[config.mk]
export PLATFORM = ihp-sg13g2
export DESIGN_NAME = pll_reset_sequencer_flat
export DESIGN_NICKNAME = d
export VERILOG_FILES = /design/src/rtl/pll_seq_pkg.sv /design/src/rtl/pll_reset_sequencer_if.sv /design/src/rtl/sync_bit.sv /design/src/rtl/pll_reset_sequencer.sv /design/src/flat_wrapper.sv
export SDC_FILE = /design/constraint.sdc
export NUM_CORES = 1
export LEC_CHECK = 0
export CAP_MARGIN = 40
export CORE_ASPECT_RATIO = 1.1
export CORE_MARGIN = 18
export CORE_UTILIZATION = 35
export CTS_BUF_LIST = sg13g2_buf_4 sg13g2_buf_8
export CTS_CLUSTER_DIAMETER = 30
export CTS_CLUSTER_SIZE = 5
export DETAILED_ROUTE_END_ITERATION = 12
export DONT_BUFFER_PORTS = 1
export GPL_ROUTABILITY_DRIVEN = 0
export GPL_TIMING_DRIVEN = 0
export HOLD_SLACK_MARGIN = 0.15
export PLACE_DENSITY = 0.57
export SYNTH_ARGS = -nofsm -noshare
export SYNTH_HDL_FRONTEND = slang
export SYNTH_SLANG_ARGS = --single-unit
[constraint.sdc]
create_clock -name refclk -period 1.23 [get_ports refclk]
set_input_delay 0.0615 -clock refclk [delete_from_list [all_inputs] [get_ports refclk]]
set_output_delay 0.0615 -clock refclk [all_outputs]
set_load 0.02 [all_outputs]
[src/rtl/pll_seq_pkg.sv]
// Shared types for the PLL reset sequencer: FSM state encoding and status counter width.
package pll_seq_pkg;

  localparam int unsigned STAT_W = 8;

  typedef enum logic [1:0] {
    PllReset  = 2'd0,
    WaitLock  = 2'd1,
    Stabilise = 2'd2,
    Running   = 2'd3
  } pll_state_e;

  function automatic logic [STAT_W-1:0] sat_inc(input logic [STAT_W-1:0] v);
    return (v == '1) ? v : v + 1'b1;
  endfunction

endpackage

[src/rtl/pll_reset_sequencer_if.sv]
// PLL-facing and status signals of the reset sequencer; master is the sequencer side.
interface pll_reset_sequencer_if;
  import pll_seq_pkg::*;

  logic              pll_locked;
  logic              pll_rst;
  logic              locked;
  logic              sys_rst;
  logic              lock_lost;
  logic [STAT_W-1:0] relock_count;
  logic [STAT_W-1:0] timeout_count;

  modport master (
    input  pll_locked,
    output pll_rst, locked, sys_rst, lock_lost, relock_count, timeout_count
  );

  modport slave (
    output pll_locked,
    input  pll_rst, locked, sys_rst, lock_lost, relock_count, timeout_count
  );

endinterface

[src/rtl/sync_bit.sv]
// Multi-flop single-bit synchroniser with synchronous active-high clear.
module sync_bit #(
  parameter int unsigned SYNC_STAGES = 2
) (
  input  logic refclk,
  input  logic rst,
  input  logic d,
  output logic q
);

  logic [SYNC_STAGES-1:0] sync_q;

  always_ff @(posedge refclk) begin
    if (rst) begin
      sync_q <= '0;
    end else begin
      sync_q <= {sync_q[SYNC_STAGES-2:0], d};
    end
  end

  assign q = sync_q[SYNC_STAGES-1];

endmodule

[src/rtl/pll_reset_sequencer.sv]
// PLL reset / lock-wait / stabilise sequencer producing a clean lock flag and system reset.
// Status counters are built only when PLL_RESET_SEQUENCER_COUNTERS_EN is defined.
module pll_reset_sequencer
  import pll_seq_pkg::*;
#(
  parameter int unsigned PLL_RST_CYCLES      = 16,
  parameter int unsigned LOCK_TIMEOUT_CYCLES = 65536,
  parameter int unsigned LOCK_STABLE_CYCLES  = 1024,
  parameter int unsigned SYNC_STAGES         = 2,
  parameter int unsigned CNT_W               = 20
) (
  input  logic                  refclk,
  input  logic                  rst,
  pll_reset_sequencer_if.master seq_if
);

  localparam logic [CNT_W-1:0] RstLast     = CNT_W'(PLL_RST_CYCLES - 1);
  localparam logic [CNT_W-1:0] TimeoutLast = CNT_W'(LOCK_TIMEOUT_CYCLES - 1);
  localparam logic [CNT_W-1:0] StableLast  = CNT_W'(LOCK_STABLE_CYCLES - 1);

  pll_state_e       state_q;
  logic [CNT_W-1:0] cnt_q;
  logic             lock_lost_q;
  logic             locked_s;
  logic             timeout_hit;
  logic             lock_loss;

  sync_bit #(
    .SYNC_STAGES(SYNC_STAGES)
  ) u_lock_sync (
    .refclk(refclk),
    .rst   (rst),
    .d     (seq_if.pll_locked),
    .q     (locked_s)
  );

  // Lock takes priority over a coincident timeout compare.
  assign timeout_hit = (state_q == WaitLock) && !locked_s && (cnt_q == TimeoutLast);
  assign lock_loss   = (state_q == Running) && !locked_s;

  always_ff @(posedge refclk) begin
    if (rst) begin
      state_q     <= PllReset;
      cnt_q       <= '0;
      lock_lost_q <= 1'b0;
    end else begin
      lock_lost_q <= lock_loss;
      unique case (state_q)
        PllReset: begin
          if (cnt_q == RstLast) begin
            state_q <= WaitLock;
            cnt_q   <= '0;
          end else begin
            cnt_q <= cnt_q + CNT_W'(1);
          end
        end
        WaitLock: begin
          if (locked_s) begin
            state_q <= Stabilise;
            cnt_q   <= '0;
          end else if (timeout_hit) begin
            state_q <= PllReset;
            cnt_q   <= '0;
          end else begin
            cnt_q <= cnt_q + CNT_W'(1);
          end
        end
        Stabilise: begin
          // A glitch only restarts the lock wait; the PLL is not reset.
          if (!locked_s) begin
            state_q <= WaitLock;
            cnt_q   <= '0;
          end else if (cnt_q == StableLast) begin
            state_q <= Running;
            cnt_q   <= '0;
          end else begin
            cnt_q <= cnt_q + CNT_W'(1);
          end
        end
        Running: begin
          if (lock_loss) begin
            state_q <= PllReset;
            cnt_q   <= '0;
          end
        end
      endcase
    end
  end

  assign seq_if.pll_rst   = (state_q == PllReset);
  assign seq_if.locked    = (state_q == Running);
  assign seq_if.sys_rst   = (state_q != Running);
  assign seq_if.lock_lost = lock_lost_q;

`ifdef PLL_RESET_SEQUENCER_COUNTERS_EN
  logic [STAT_W-1:0] relock_q;
  logic [STAT_W-1:0] timeout_q;

  always_ff @(posedge refclk) begin
    if (rst) begin
      relock_q  <= '0;
      timeout_q <= '0;
    end else begin
      if (lock_loss)   relock_q  <= sat_inc(relock_q);
      if (timeout_hit) timeout_q <= sat_inc(timeout_q);
    end
  end

  assign seq_if.relock_count  = relock_q;
  assign seq_if.timeout_count = timeout_q;
`else
  assign seq_if.relock_count  = '0;
  assign seq_if.timeout_count = '0;
`endif

endmodule

[src/flat_wrapper.sv]
// flat-port wrapper written by rule: the top's interface ports become plain ports
module pll_reset_sequencer_flat import pll_seq_pkg::*;
#(
  parameter int unsigned PLL_RST_CYCLES      = 16,
  parameter int unsigned LOCK_TIMEOUT_CYCLES = 65536,
  parameter int unsigned LOCK_STABLE_CYCLES  = 1024,
  parameter int unsigned SYNC_STAGES         = 2,
  parameter int unsigned CNT_W               = 20
)
  (refclk, rst, seq_if_pll_locked, seq_if_pll_rst, seq_if_locked, seq_if_sys_rst, seq_if_lock_lost, seq_if_relock_count, seq_if_timeout_count);
  pll_reset_sequencer_if seq_if_i ();
  input  logic refclk;
  input  logic rst;
  input wire logic [$bits(seq_if_i.pll_locked)-1:0] seq_if_pll_locked;
  output wire logic [$bits(seq_if_i.pll_rst)-1:0] seq_if_pll_rst;
  output wire logic [$bits(seq_if_i.locked)-1:0] seq_if_locked;
  output wire logic [$bits(seq_if_i.sys_rst)-1:0] seq_if_sys_rst;
  output wire logic [$bits(seq_if_i.lock_lost)-1:0] seq_if_lock_lost;
  output wire logic [$bits(seq_if_i.relock_count)-1:0] seq_if_relock_count;
  output wire logic [$bits(seq_if_i.timeout_count)-1:0] seq_if_timeout_count;
  assign seq_if_i.pll_locked = seq_if_pll_locked;
  assign seq_if_pll_rst = seq_if_i.pll_rst;
  assign seq_if_locked = seq_if_i.locked;
  assign seq_if_sys_rst = seq_if_i.sys_rst;
  assign seq_if_lock_lost = seq_if_i.lock_lost;
  assign seq_if_relock_count = seq_if_i.relock_count;
  assign seq_if_timeout_count = seq_if_i.timeout_count;
  pll_reset_sequencer #(.PLL_RST_CYCLES(PLL_RST_CYCLES), .LOCK_TIMEOUT_CYCLES(LOCK_TIMEOUT_CYCLES), .LOCK_STABLE_CYCLES(LOCK_STABLE_CYCLES), .SYNC_STAGES(SYNC_STAGES), .CNT_W(CNT_W)) u_core (.refclk(refclk), .rst(rst), .seq_if(seq_if_i));
endmodule
==> run metrics, run 1 <==
status=complete, no violations; Synth top area share=41.5%; CTS Buf Count=5; slew margin rel.=90.5%; CTS tree=built; Period minus WS final=1150 ps; drt first pass iters=4; Antenna Nets Post-Route=0; share of layout cells above drive strength 1=13.9%; Logic pwr share=7.2%; first-pass GRT wire length=9400 µm; Sequential Area=1230 µm²; Worst setup SP type=register; Port Buffers=0; Post-Route WL=5650 µm; dpl cells=256; Pleak=289 nW; area grow syn2layout=26.0%; clk buf depth=2; final hold vios=0; Synth Warn #=1; Finish-stage setup viols=0; DRC Markers=0; Die H=132 µm; synthesized area=2950 µm²; CP Max Fanout=8; Pwr per Cell Area=428 nW/µm²; initial DRC count=133; Vias=1,541; internal power=1.32 mW; max-fanout violation count=0; Worst-path clk slew=50 ps; clk_skew=5.43 ps; largest net degree at the start of global routing=9; max-cap violations=0; root buf cell=buf_4; die area=16,300 µm²; Well Taps=0; initial antenna violation count=0; Worst EP arrival=1230 ps; Die X=124 µm; Crit Path Class=reg2reg; core box area=8210 µm²; Multi-input gate area=1470 µm²; f_max=0.872 GHz; Tcrit/Tclk final=93.2%; power share of the sequential group=70.9%; Worst VDD drop=3.25 mV; RR Startpoint=u_core.cnt_q[6]; CP Launch Point=u_core.cnt_q[6]; Total GRT Usage=4.99%; HP Start=u_core.u_lock_sync.sync_q[0]; syn_area_per_cell=14.3 µm²; clock power share=21.9%; Worst Tran Pin Value=239 ps; wire per inst=19.7 µm; Worst setup EP type=register; Mapped Cells=207; Net Sw Frac=17.1%; Seq cells post-synth=25; Tot Pwr=1.59 mW; n_diodes=0; clock sinks=25; Vias/cell=5.37; Clk Latency, worst-skew pair=200 ps; Ports=23; fin nets=289; NetSw=0.273 mW; Distinct cells, synth=31; Seq/Total Area, Yosys=41.5%; required time worst endpoint=1310 ps; Initial Util=35.9%; Post-DP HPWL=4040 µm; H-tree Lvls=2; area leader, netlist=dfrbpq_1; fin cells=287; top cells by area, synth=dfrbpq_1 42%, buf_1 5.7%, o21ai_1 5.5%; number of global-route vias before repair=1,546; GRT overflow=0; fin. max-slew vios=0; row count=25; number of fillers in the final layout=538; Hold Crit Class=reg2reg
metrics by stage:
stage	hold WS (ps)	util (%)	instance area [µm²]	TNS [ps]	worst slack, ps
CTS	266	43.6	3580	0	5.82
global placement	154	39.4	3230	-1290	-183
detailed placement	155	40.3	3310	-4260	-316
finish	262	45.3	3720	0	83.7
global route	276	45.3	3720	-1.11	-1.11
floorplan	152	-	3230	0	49.7
final cells by class:
class	instances	share of cell area, %
Clock inverter	3	0.439
Multi-Input combinational cell	145	39.6
Timing Repair Buffer	36	9.61
Inverter	6	1.02
Tie cell	41	8.00
Sequential cell	25	33.2
Buffer	26	6.20
Clock buffer	5	1.95
synthesized netlist by cell type:
library cell	n
nor4_1	6
buf_8	1
a21o_1	1
o21ai_1	18
or4_1	1
nor2b_1	6
and4_1	2
nand2_1	17
nor2_2	3
nand4_1	10
nor3_1	5
nand3_1	14
a22oi_1	9
buf_4	3
nor4_2	1
buf_2	2
and2_1	4
mux2_1	3
or2_1	1
nor3_2	1
nand2b_1	4
tielo	1
inv_1	6
xnor2_1	5
buf_1	23
a21oi_1	10
tiehi	1
xor2_1	4
and3_1	2
dfrbpq_1	25
nor2_1	18
cell families after synthesis:
kind of cell | count (synthesis) | share of synthesized area, %
xor+xnor | 9 | 4.43
buf+inv | 35 | 9.66
flops | 25 | 41.5
simple gates | 95 | 29.7
compound gates | 38 | 12.4
other cells | 2 | 0.492
mux | 3 | 1.85
final timing paths:
kind / end / slack [ps] / cells past startpoint
setup / recovery: u_core.cnt_q[19] / 80 / 7
hold / removal: u_core.u_lock_sync.sync_q[1] / 260 / 1
setup reg to reg: u_core.cnt_q[19] / 80 / 7
hold reg to reg: u_core.u_lock_sync.sync_q[1] / 260 / 1
power groups by stage:
stage                     logic [mW]  clock network, mW  registers, mW
final                          0.114              0.349           1.13
after global routing           0.130              0.405           1.13
after CTS                      0.104              0.374           1.13
after detailed placement      0.0956                  0           1.14
after global placement        0.0916                  0           1.14
after floorplan               0.0806                  0           1.14
repair_timing:
action	4_1_cts	5_1_grt
endpoints found under the hold margin	2	0
setup endpoints to repair	21	19
hold buffers	2	0
setup buffers	12	12
gates resized for setup	20	15
pin swaps	11	13
layer usage:
| layer | routed length (µm) | share of wire, % | global-route usage, % |
|---|---|---|---|
| Metal2 | 3260 | 58 | 14.2 |
| Metal3 | 2080 | 37 | 6.79 |
| Metal4 | 297 | 5.3 | 0 |
| Metal5 | 3 | 0.053 | 0 |
critical path: stages (launching register included):
cell      delay, ps
dfrbpq_1        210
buf_8            90
nand4_1         110
nor4_2          180
nand4_1         130
buf_2           120
or4_1           160
nand3_1          40
sequential cells by signal, summed over array words and instances, names as in the netlist:
register,count
u_core.cnt_q,20
u_core.state_q,2
u_core.u_lock_sync.sync_q,2
u_core.seq_if.lock_lost,1
cells in the final DEF, fill, tap and decap left out, types with 6 or more instances in the layout:
master,synthesis,final
tielo,1,16
inv_1,6,8
nand2_1,17,15
buf_4,3,11
a21oi_1,10,10
nor2_1,18,17
a22oi_1,9,9
nor2b_1,6,6
nand4_1,10,10
dfrbpq_1,25,20
nand3_1,14,14
o21ai_1,18,18
tiehi,1,25
buf_2,2,6
buf_1,23,44
Power figures use the tool's default switching activity.
==> run 2: changes to the inputs <==
Settings changed: ABC_AREA set to 1, CORE_ASPECT_RATIO 1.1 to 1.25, CTS_CLUSTER_SIZE 5 to 6.
==> run 2 against run 1 <==
The run now ends with setup timing unresolved; worst hold slack got worse by 1.2 ps; via count fell by 13%; die area fell by 6.6%; routed wire length fell by 11%; critical endpoint is now u_core.cnt_q[18].
==> run metrics, run 2 <==
clk buf depth=2 (unchanged); max FFs per register=20 (unchanged); CP bufs+invs=1 (-1); Ports=23 (unchanged); root buf cell=buf_4; area leader, netlist=dfrbpq_1; Die X=114 µm (-7.6%); DRC Markers=0 (unchanged); Mapped Cells=201 (-2.9%); Worst-path clk slew=50 ps (about the same); cell at the slowest stage of the critical path=dfrbpq_2; Vias=1,340 (-13%); required time worst endpoint=1320 ps (about the same); Crit Path Class=reg2reg; synthesized area=2670 µm² (-9.4%); Total GRT Usage=5.04% (+0.047 points); row count=25 (unchanged); Worst VDD drop=2.69 mV (-17%); Tcrit/Tclk final=134% (+41 points); share of layout cells above drive strength 1=15.0% (+1.0 points); final hold vios=0 (unchanged); core box area=7350 µm² (-10%); Pleak=259 nW (-10%); Worst EP arrival=1740 ps (+510 ps); clock sinks=25 (unchanged); largest net degree at the start of global routing=9 (unchanged); most used cell, CP=nor3_2; CP Max Fanout=3 (-5); fin worst setup slack=-419 ps (-503 ps); H-tree Lvls=2 (unchanged); largest stage delay on the critical path=200 ps (about the same); Synth Warn #=1 (unchanged); Worst setup SP type=register; GRT overflow=0 (unchanged); Antenna Nets Post-Route=0 (unchanged); TNS Setup=-2860 ps (-2860 ps); CP top delay family=simple AND/OR/NAND/NOR gates; drt first pass iters=4 (unchanged); initial DRC count=85 (-36%); most common cell in the netlist=nand2_1; clk_skew=5.17 ps (-0.265 ps); Vias/cell=4.89 (-8.9%); Worst setup EP type=register; first-pass GRT wire length=8330 µm (-11%); f_max=0.606 GHz (-30%); Seq/Total Area, Yosys=45.8% (+4.3 points); die area=15,300 µm² (-6.6%); Distinct cells, synth=25 (-19%); Period minus WS final=1650 ps (+503 ps); Die H=134 µm (+1.1%); Hold Crit Class=reg2reg; max-cap violations=0 (unchanged); Well Taps=0 (unchanged); highest-count cells in the layout ignoring fill and taps=42 x buf_1, 32 x inv_1, 31 x nand2_1; initial antenna violation count=0 (unchanged); fin nets=276 (-4.5%); most common cell after layout, fill and taps aside=buf_1; Synth top area share=45.8% (+4.3 points); number of global-route vias before repair=1,388 (-10%); slew margin rel.=88.9% (-1.6 points); Worst Tran Pin Value=279 ps (+40.0 ps); syn_area_per_cell=13.3 µm² (-6.7%); n_diodes=0 (unchanged); Cell Chain, Critical Path=nand2_2 -> nor3_2 -> nand4_1 -> buf_2 -> nor3_2 -> nand4_1 -> nor3_2 -> nand2_2 -> nor2_2 -> nand3_1 -> o21ai_1 -> a21oi_2; Main synth FF type=dfrbpq_1; status=complete, but fails checks; max-fanout violation count=0 (unchanged); CTS tree=built; Clk Latency, worst-skew pair=200 ps (about the same); register with the most flip-flops=u_core.cnt_q; area grow syn2layout=25.5%; largest registers=u_core.cnt_q (20), u_core.state_q (2), u_core.u_lock_sync.sync_q (2); RSZ-0062 raised after global routing=yes; Post-DP HPWL=3680 µm (-9.0%); Initial Util=36.4% (+0.44 points); Port Buffers=0 (unchanged); Synth top cells by count=36 x nand2_1, 33 x inv_1, 25 x dfrbpq_1, 22 x buf_1, 15 x a21oi_1; Finish-stage setup viols=11 (+11); Pwr per Cell Area=456 nW/µm² (+6.4%); top cells by area, synth=dfrbpq_1 46%, nand2_1 9.8%, inv_1 6.7%; failing checks=setup timing; wire per inst=18.3 µm (-7.0%); Post-Route WL=5020 µm (-11%); pre-CTS WS=-742 ps (-426 ps); CTS Buf Count=5 (unchanged); fin. max-slew vios=0 (unchanged); Seq cells post-synth=25 (unchanged)
## run 2: cell types whose count changed in the layout (fill, tap and decap cells not counted), moves of 5 or more
cell,delta
inv_1,+24
nand4_1,-6
nand2_1,+16
a221oi_1,+5
o21ai_1,-14
a22oi_1,-7
nand2_2,+6
xnor2_1,-5
nor2_1,-7
## run 2: stage by stage
stage | power, mW | hold slack, ps | cells | utilization [%] | instance area [µm²]
global route | 1.59 | 281 | 274 | 45.6 | 3350
global placement | 1.18 | 152 | 240 | 40.2 | 2960
finish | 1.53 | 261 | 274 | 45.6 | 3350
detailed placement | 1.19 | 154 | 245 | 40.7 | 2990
CTS | 1.54 | 263 | 272 | 44.6 | 3280
floorplan | 1.18 | 152 | 240 | - | 2960
## run 2: layer usage
layer / wire length, µm / track usage (%)
Metal2: 2970 / 13.9
Metal5: 0 / 0
Metal4: 219 / 0
Metal3: 1830 / 6.96
## run 2: final timing paths
check,startpoint,end,slack [ps],cells after the start
max,u_core.cnt_q[1],u_core.cnt_q[18],-420,12
min,u_core.u_lock_sync.sync_q[0],u_core.u_lock_sync.sync_q[1],260,1
max reg2reg,u_core.cnt_q[1],u_core.cnt_q[18],-420,12
min reg2reg,u_core.u_lock_sync.sync_q[0],u_core.u_lock_sync.sync_q[1],260,1
## run 2: repair_timing
item                                    in CTS  in global routing
pin swaps                                   16                 16
endpoints found under the hold margin        3                  0
resized for setup                           12                 14
setup buffers                               28                  7
endpoints found under the setup margin      19                 16
hold buffers                                 2                  0
## run 2: final cells by class
class | count | area [µm²]
clock buffer | 5 | 72.6
sequential | 25 | 1230
clock inverter | 3 | 16.3
multi-input combinational | 119 | 1160
inverter | 33 | 187
fill | 469 | 4000
buffer | 21 | 152
timing repair buffer | 27 | 232
tie | 41 | 298
## run 2: logic make-up (layout without fill, tap and decap cells)
group	after synthesis	count (layout)	synth area share, %
DFF	25	25	45.8
AOI/OAI and AO/OA	28	28	11.0
buffers and inverters	55	89	12.7
and+or+nand+nor	91	91	29.9
other	2	41	0.543
## run 2: power breakdown
part           internal [mW]  switching (mW)  total (mW)
Sequential              1.11         0.00351        1.11
Combinational         0.0224          0.0497      0.0721
Clock                  0.158           0.187       0.345
==> run 3: changes to the inputs <==
Settings changed: BUFFER_PORTS_ARGS set to -buffer_cell sg13g2_buf_1, DONT_BUFFER_PORTS 1 to unset, PLACE_DENSITY 0.57 to 0.61.
==> run 3 against run 2 <==
Worst hold slack got worse by 2.5 ps; final cell count up 4.0%; first-iteration DRC count fell by 48%; clock power is essentially flat; sequential share of layout area is 1.2 points lower; clock skew about the same; largest power group unchanged; non-clock buffer count up 11; count of clock-buffer cells in the layout unchanged; register-to-register slack got worse by 30 ps; the flow still finishes with violations (setup timing); maximum frequency decreased by 1.6%.
==> run metrics, run 3 (synthesis results as in run 2) <==
f_max=0.596 GHz (-1.6%); wire length on Metal2=2870 µm (-3.3%); initial DRC count=44 (-48%); final hold vios=0 (unchanged); Port Buffers=5 (+5); clock sinks=25 (unchanged); Post-Route WL=5010 µm (-0.16%); FF-to-FF setup slack=-450 ps (-30 ps); fin area=3460 µm² (+3.3%); Metal3 Wirelength=1850 µm (+1.4%); drt first pass iters=4 (unchanged); number of fillers in the final layout=459 (-2.1%); fin worst setup slack=-447 ps (-27.5 ps); n_diodes=0 (unchanged); CP Max Fanout=4 (+1); area grow syn2layout=29.6%; failing checks=setup timing; DP Area=3030 µm² (+1.2%); Worst Tran Pin Value=193 ps (-86.0 ps); core box area=7350 µm² (unchanged); Worst VDD drop=1.95 mV (-28%); share of layout cells above drive strength 1=16.5% (+1.5 points); most used cell, CP=nor3_2; first-pass GRT wire length=8120 µm (-2.5%); largest net degree at the start of global routing=9 (unchanged); clk_skew=5.42 ps (+0.248 ps); pre-CTS WS=-707 ps (+35.2 ps); Clk Latency, worst-skew pair=200 ps (about the same); Die H=134 µm (unchanged); Period minus WS final=1680 ps (+27.5 ps); Tot Pwr=1.53 mW (+0.16%); Pleak=254 nW (-2.1%); register with the most flip-flops=u_core.cnt_q; Post-DP HPWL=3680 µm (about the same); fin. max-slew vios=0 (unchanged); status=complete, but fails checks; Worst setup EP type=register; max-fanout violation count=0 (unchanged); Tcrit/Tclk final=136% (+2.2 points); row count=25 (unchanged); Finish-stage setup viols=11 (unchanged); H-tree Lvls=2 (unchanged); Well Taps=0 (unchanged); clk buf depth=2 (unchanged); largest registers=u_core.cnt_q (20), u_core.state_q (2), u_core.u_lock_sync.sync_q (2); CTS tree=built; Hold Crit Class=reg2reg; Die X=114 µm (unchanged); hold_ws=259 ps (-2.53 ps); Worst EP arrival=1760 ps (+20 ps); root buf cell=buf_4; fin cells=285 (+4.0%); WL Metal4=282 µm (+29%); initial antenna violation count=0 (unchanged); Initial Util=36.4% (unchanged); largest stage delay on the critical path=210 ps (about the same); max-cap violations=0 (unchanged); Pwr per Cell Area=442 nW/µm² (-3.0%); die area=15,300 µm² (unchanged); Worst setup SP type=register; slew margin rel.=92.3% (+3.4 points); Cell Chain, Critical Path=inv_2 -> nor3_2 -> nand4_1 -> buf_4 -> nor3_2 -> nand4_1 -> nor3_2 -> nand4_1 -> buf_2 -> nor3_2 -> nand2_2 -> nand2b_2 -> nor2b_2; fin nets=287 (+4.0%); CTS Buf Count=5 (unchanged); DRC Markers=0 (unchanged); Vias/cell=4.91 (+0.45%); max FFs per register=20 (unchanged); Vias=1,400 (+4.5%); GRT overflow=0 (unchanged); Worst-path clk slew=50 ps (about the same); cell at the slowest stage of the critical path=dfrbpq_1; dpl cells=250 (+2.0%); RSZ-0062 raised after global routing=yes; Antenna Nets Post-Route=0 (unchanged); highest-count cells in the layout ignoring fill and taps=48 x buf_1, 32 x nand2_1, 30 x inv_1; required time worst endpoint=1310 ps (about the same); Total GRT Usage=4.80% (-0.24 points); Ports=23 (unchanged); wire per inst=17.6 µm (-4.0%); Crit Path Class=reg2reg; most common cell after layout, fill and taps aside=buf_1; number of global-route vias before repair=1,399 (+0.79%)
-- run 3: cell types whose count changed in the layout (fill, tap and decap cells not counted), moves of 2 or more --
cell | previous run | this run
buf_1 | 42 | 48
buf_2 | 2 | 5
inv_1 | 32 | 30
inv_2 | 4 | 6
-- run 3: repair_timing --
| item | CTS | global route |
|---|---|---|
| cloned | 0 | 0 |
| pin swaps | 10 | 17 |
| hold endpoints to repair | 3 | 0 |
| endpoints found under the setup margin | 15 | 14 |
| setup buffers | 31 | 23 |
| resized for setup | 13 | 20 |
| hold buffers | 2 | 0 |
-- run 3: layout make-up --
type                            count  area (µm²)  share of cell area (%)
Buffer                             22         161                    4.66
Clock buffer                        5        72.6                    2.10
Sequential cell                    25        1230                    35.6
Multi-Input combinational cell    119        1160                    33.5
Tie cell                           41         298                    8.59
Timing Repair Buffer               37         332                    9.59
Clock inverter                      3        16.3                   0.471
Inverter                           33         191                    5.50
-- run 3: through the flow --
| stage | TNS (ps) | utilization, % |
|---|---|---|
| 6_report | -3320 | 47.1 |
| 3_5_place_dp | -5670 | 41.2 |
| 2_1_floorplan | -2090 | - |
| 5_1_grt | -5160 | 47.1 |
| 4_1_cts | -3580 | 45.2 |
| 3_3_place_gp | -5230 | 40.7 |
-- run 3: worst paths after layout --
check / start / endpoint / cells past startpoint
worst min register to register: u_core.u_lock_sync.sync_q[0] / u_core.u_lock_sync.sync_q[1] / 1
worst min-delay path: u_core.u_lock_sync.sync_q[0] / u_core.u_lock_sync.sync_q[1] / 1
worst max register to register: u_core.cnt_q[3] / u_core.cnt_q[19] / 13
worst max-delay path: u_core.cnt_q[3] / u_core.cnt_q[19] / 13
-- run 3: routing by layer --
metal	GRT usage (%)	up-vias	share of wire, %
Metal5	0	-	0
Metal4	0	0	5.6
Metal3	6.75	27	37
Metal2	13.1	587	57
Metal1	-	786	-
-- run 3: where the power goes --
part           internal [mW]  switching (mW)  total [mW]
clock                  0.158           0.185       0.343
sequential              1.11         0.00388        1.11
combinational         0.0259          0.0507      0.0767
total                   1.29           0.239        1.53
-- run 3: worst max-delay path, delay by kind of cell (launching register included) --
family | cells | cell delay, ps
DFF | 1 | 210
and+or+nand+nor | 10 | 1060
buffers and inverters | 3 | 270
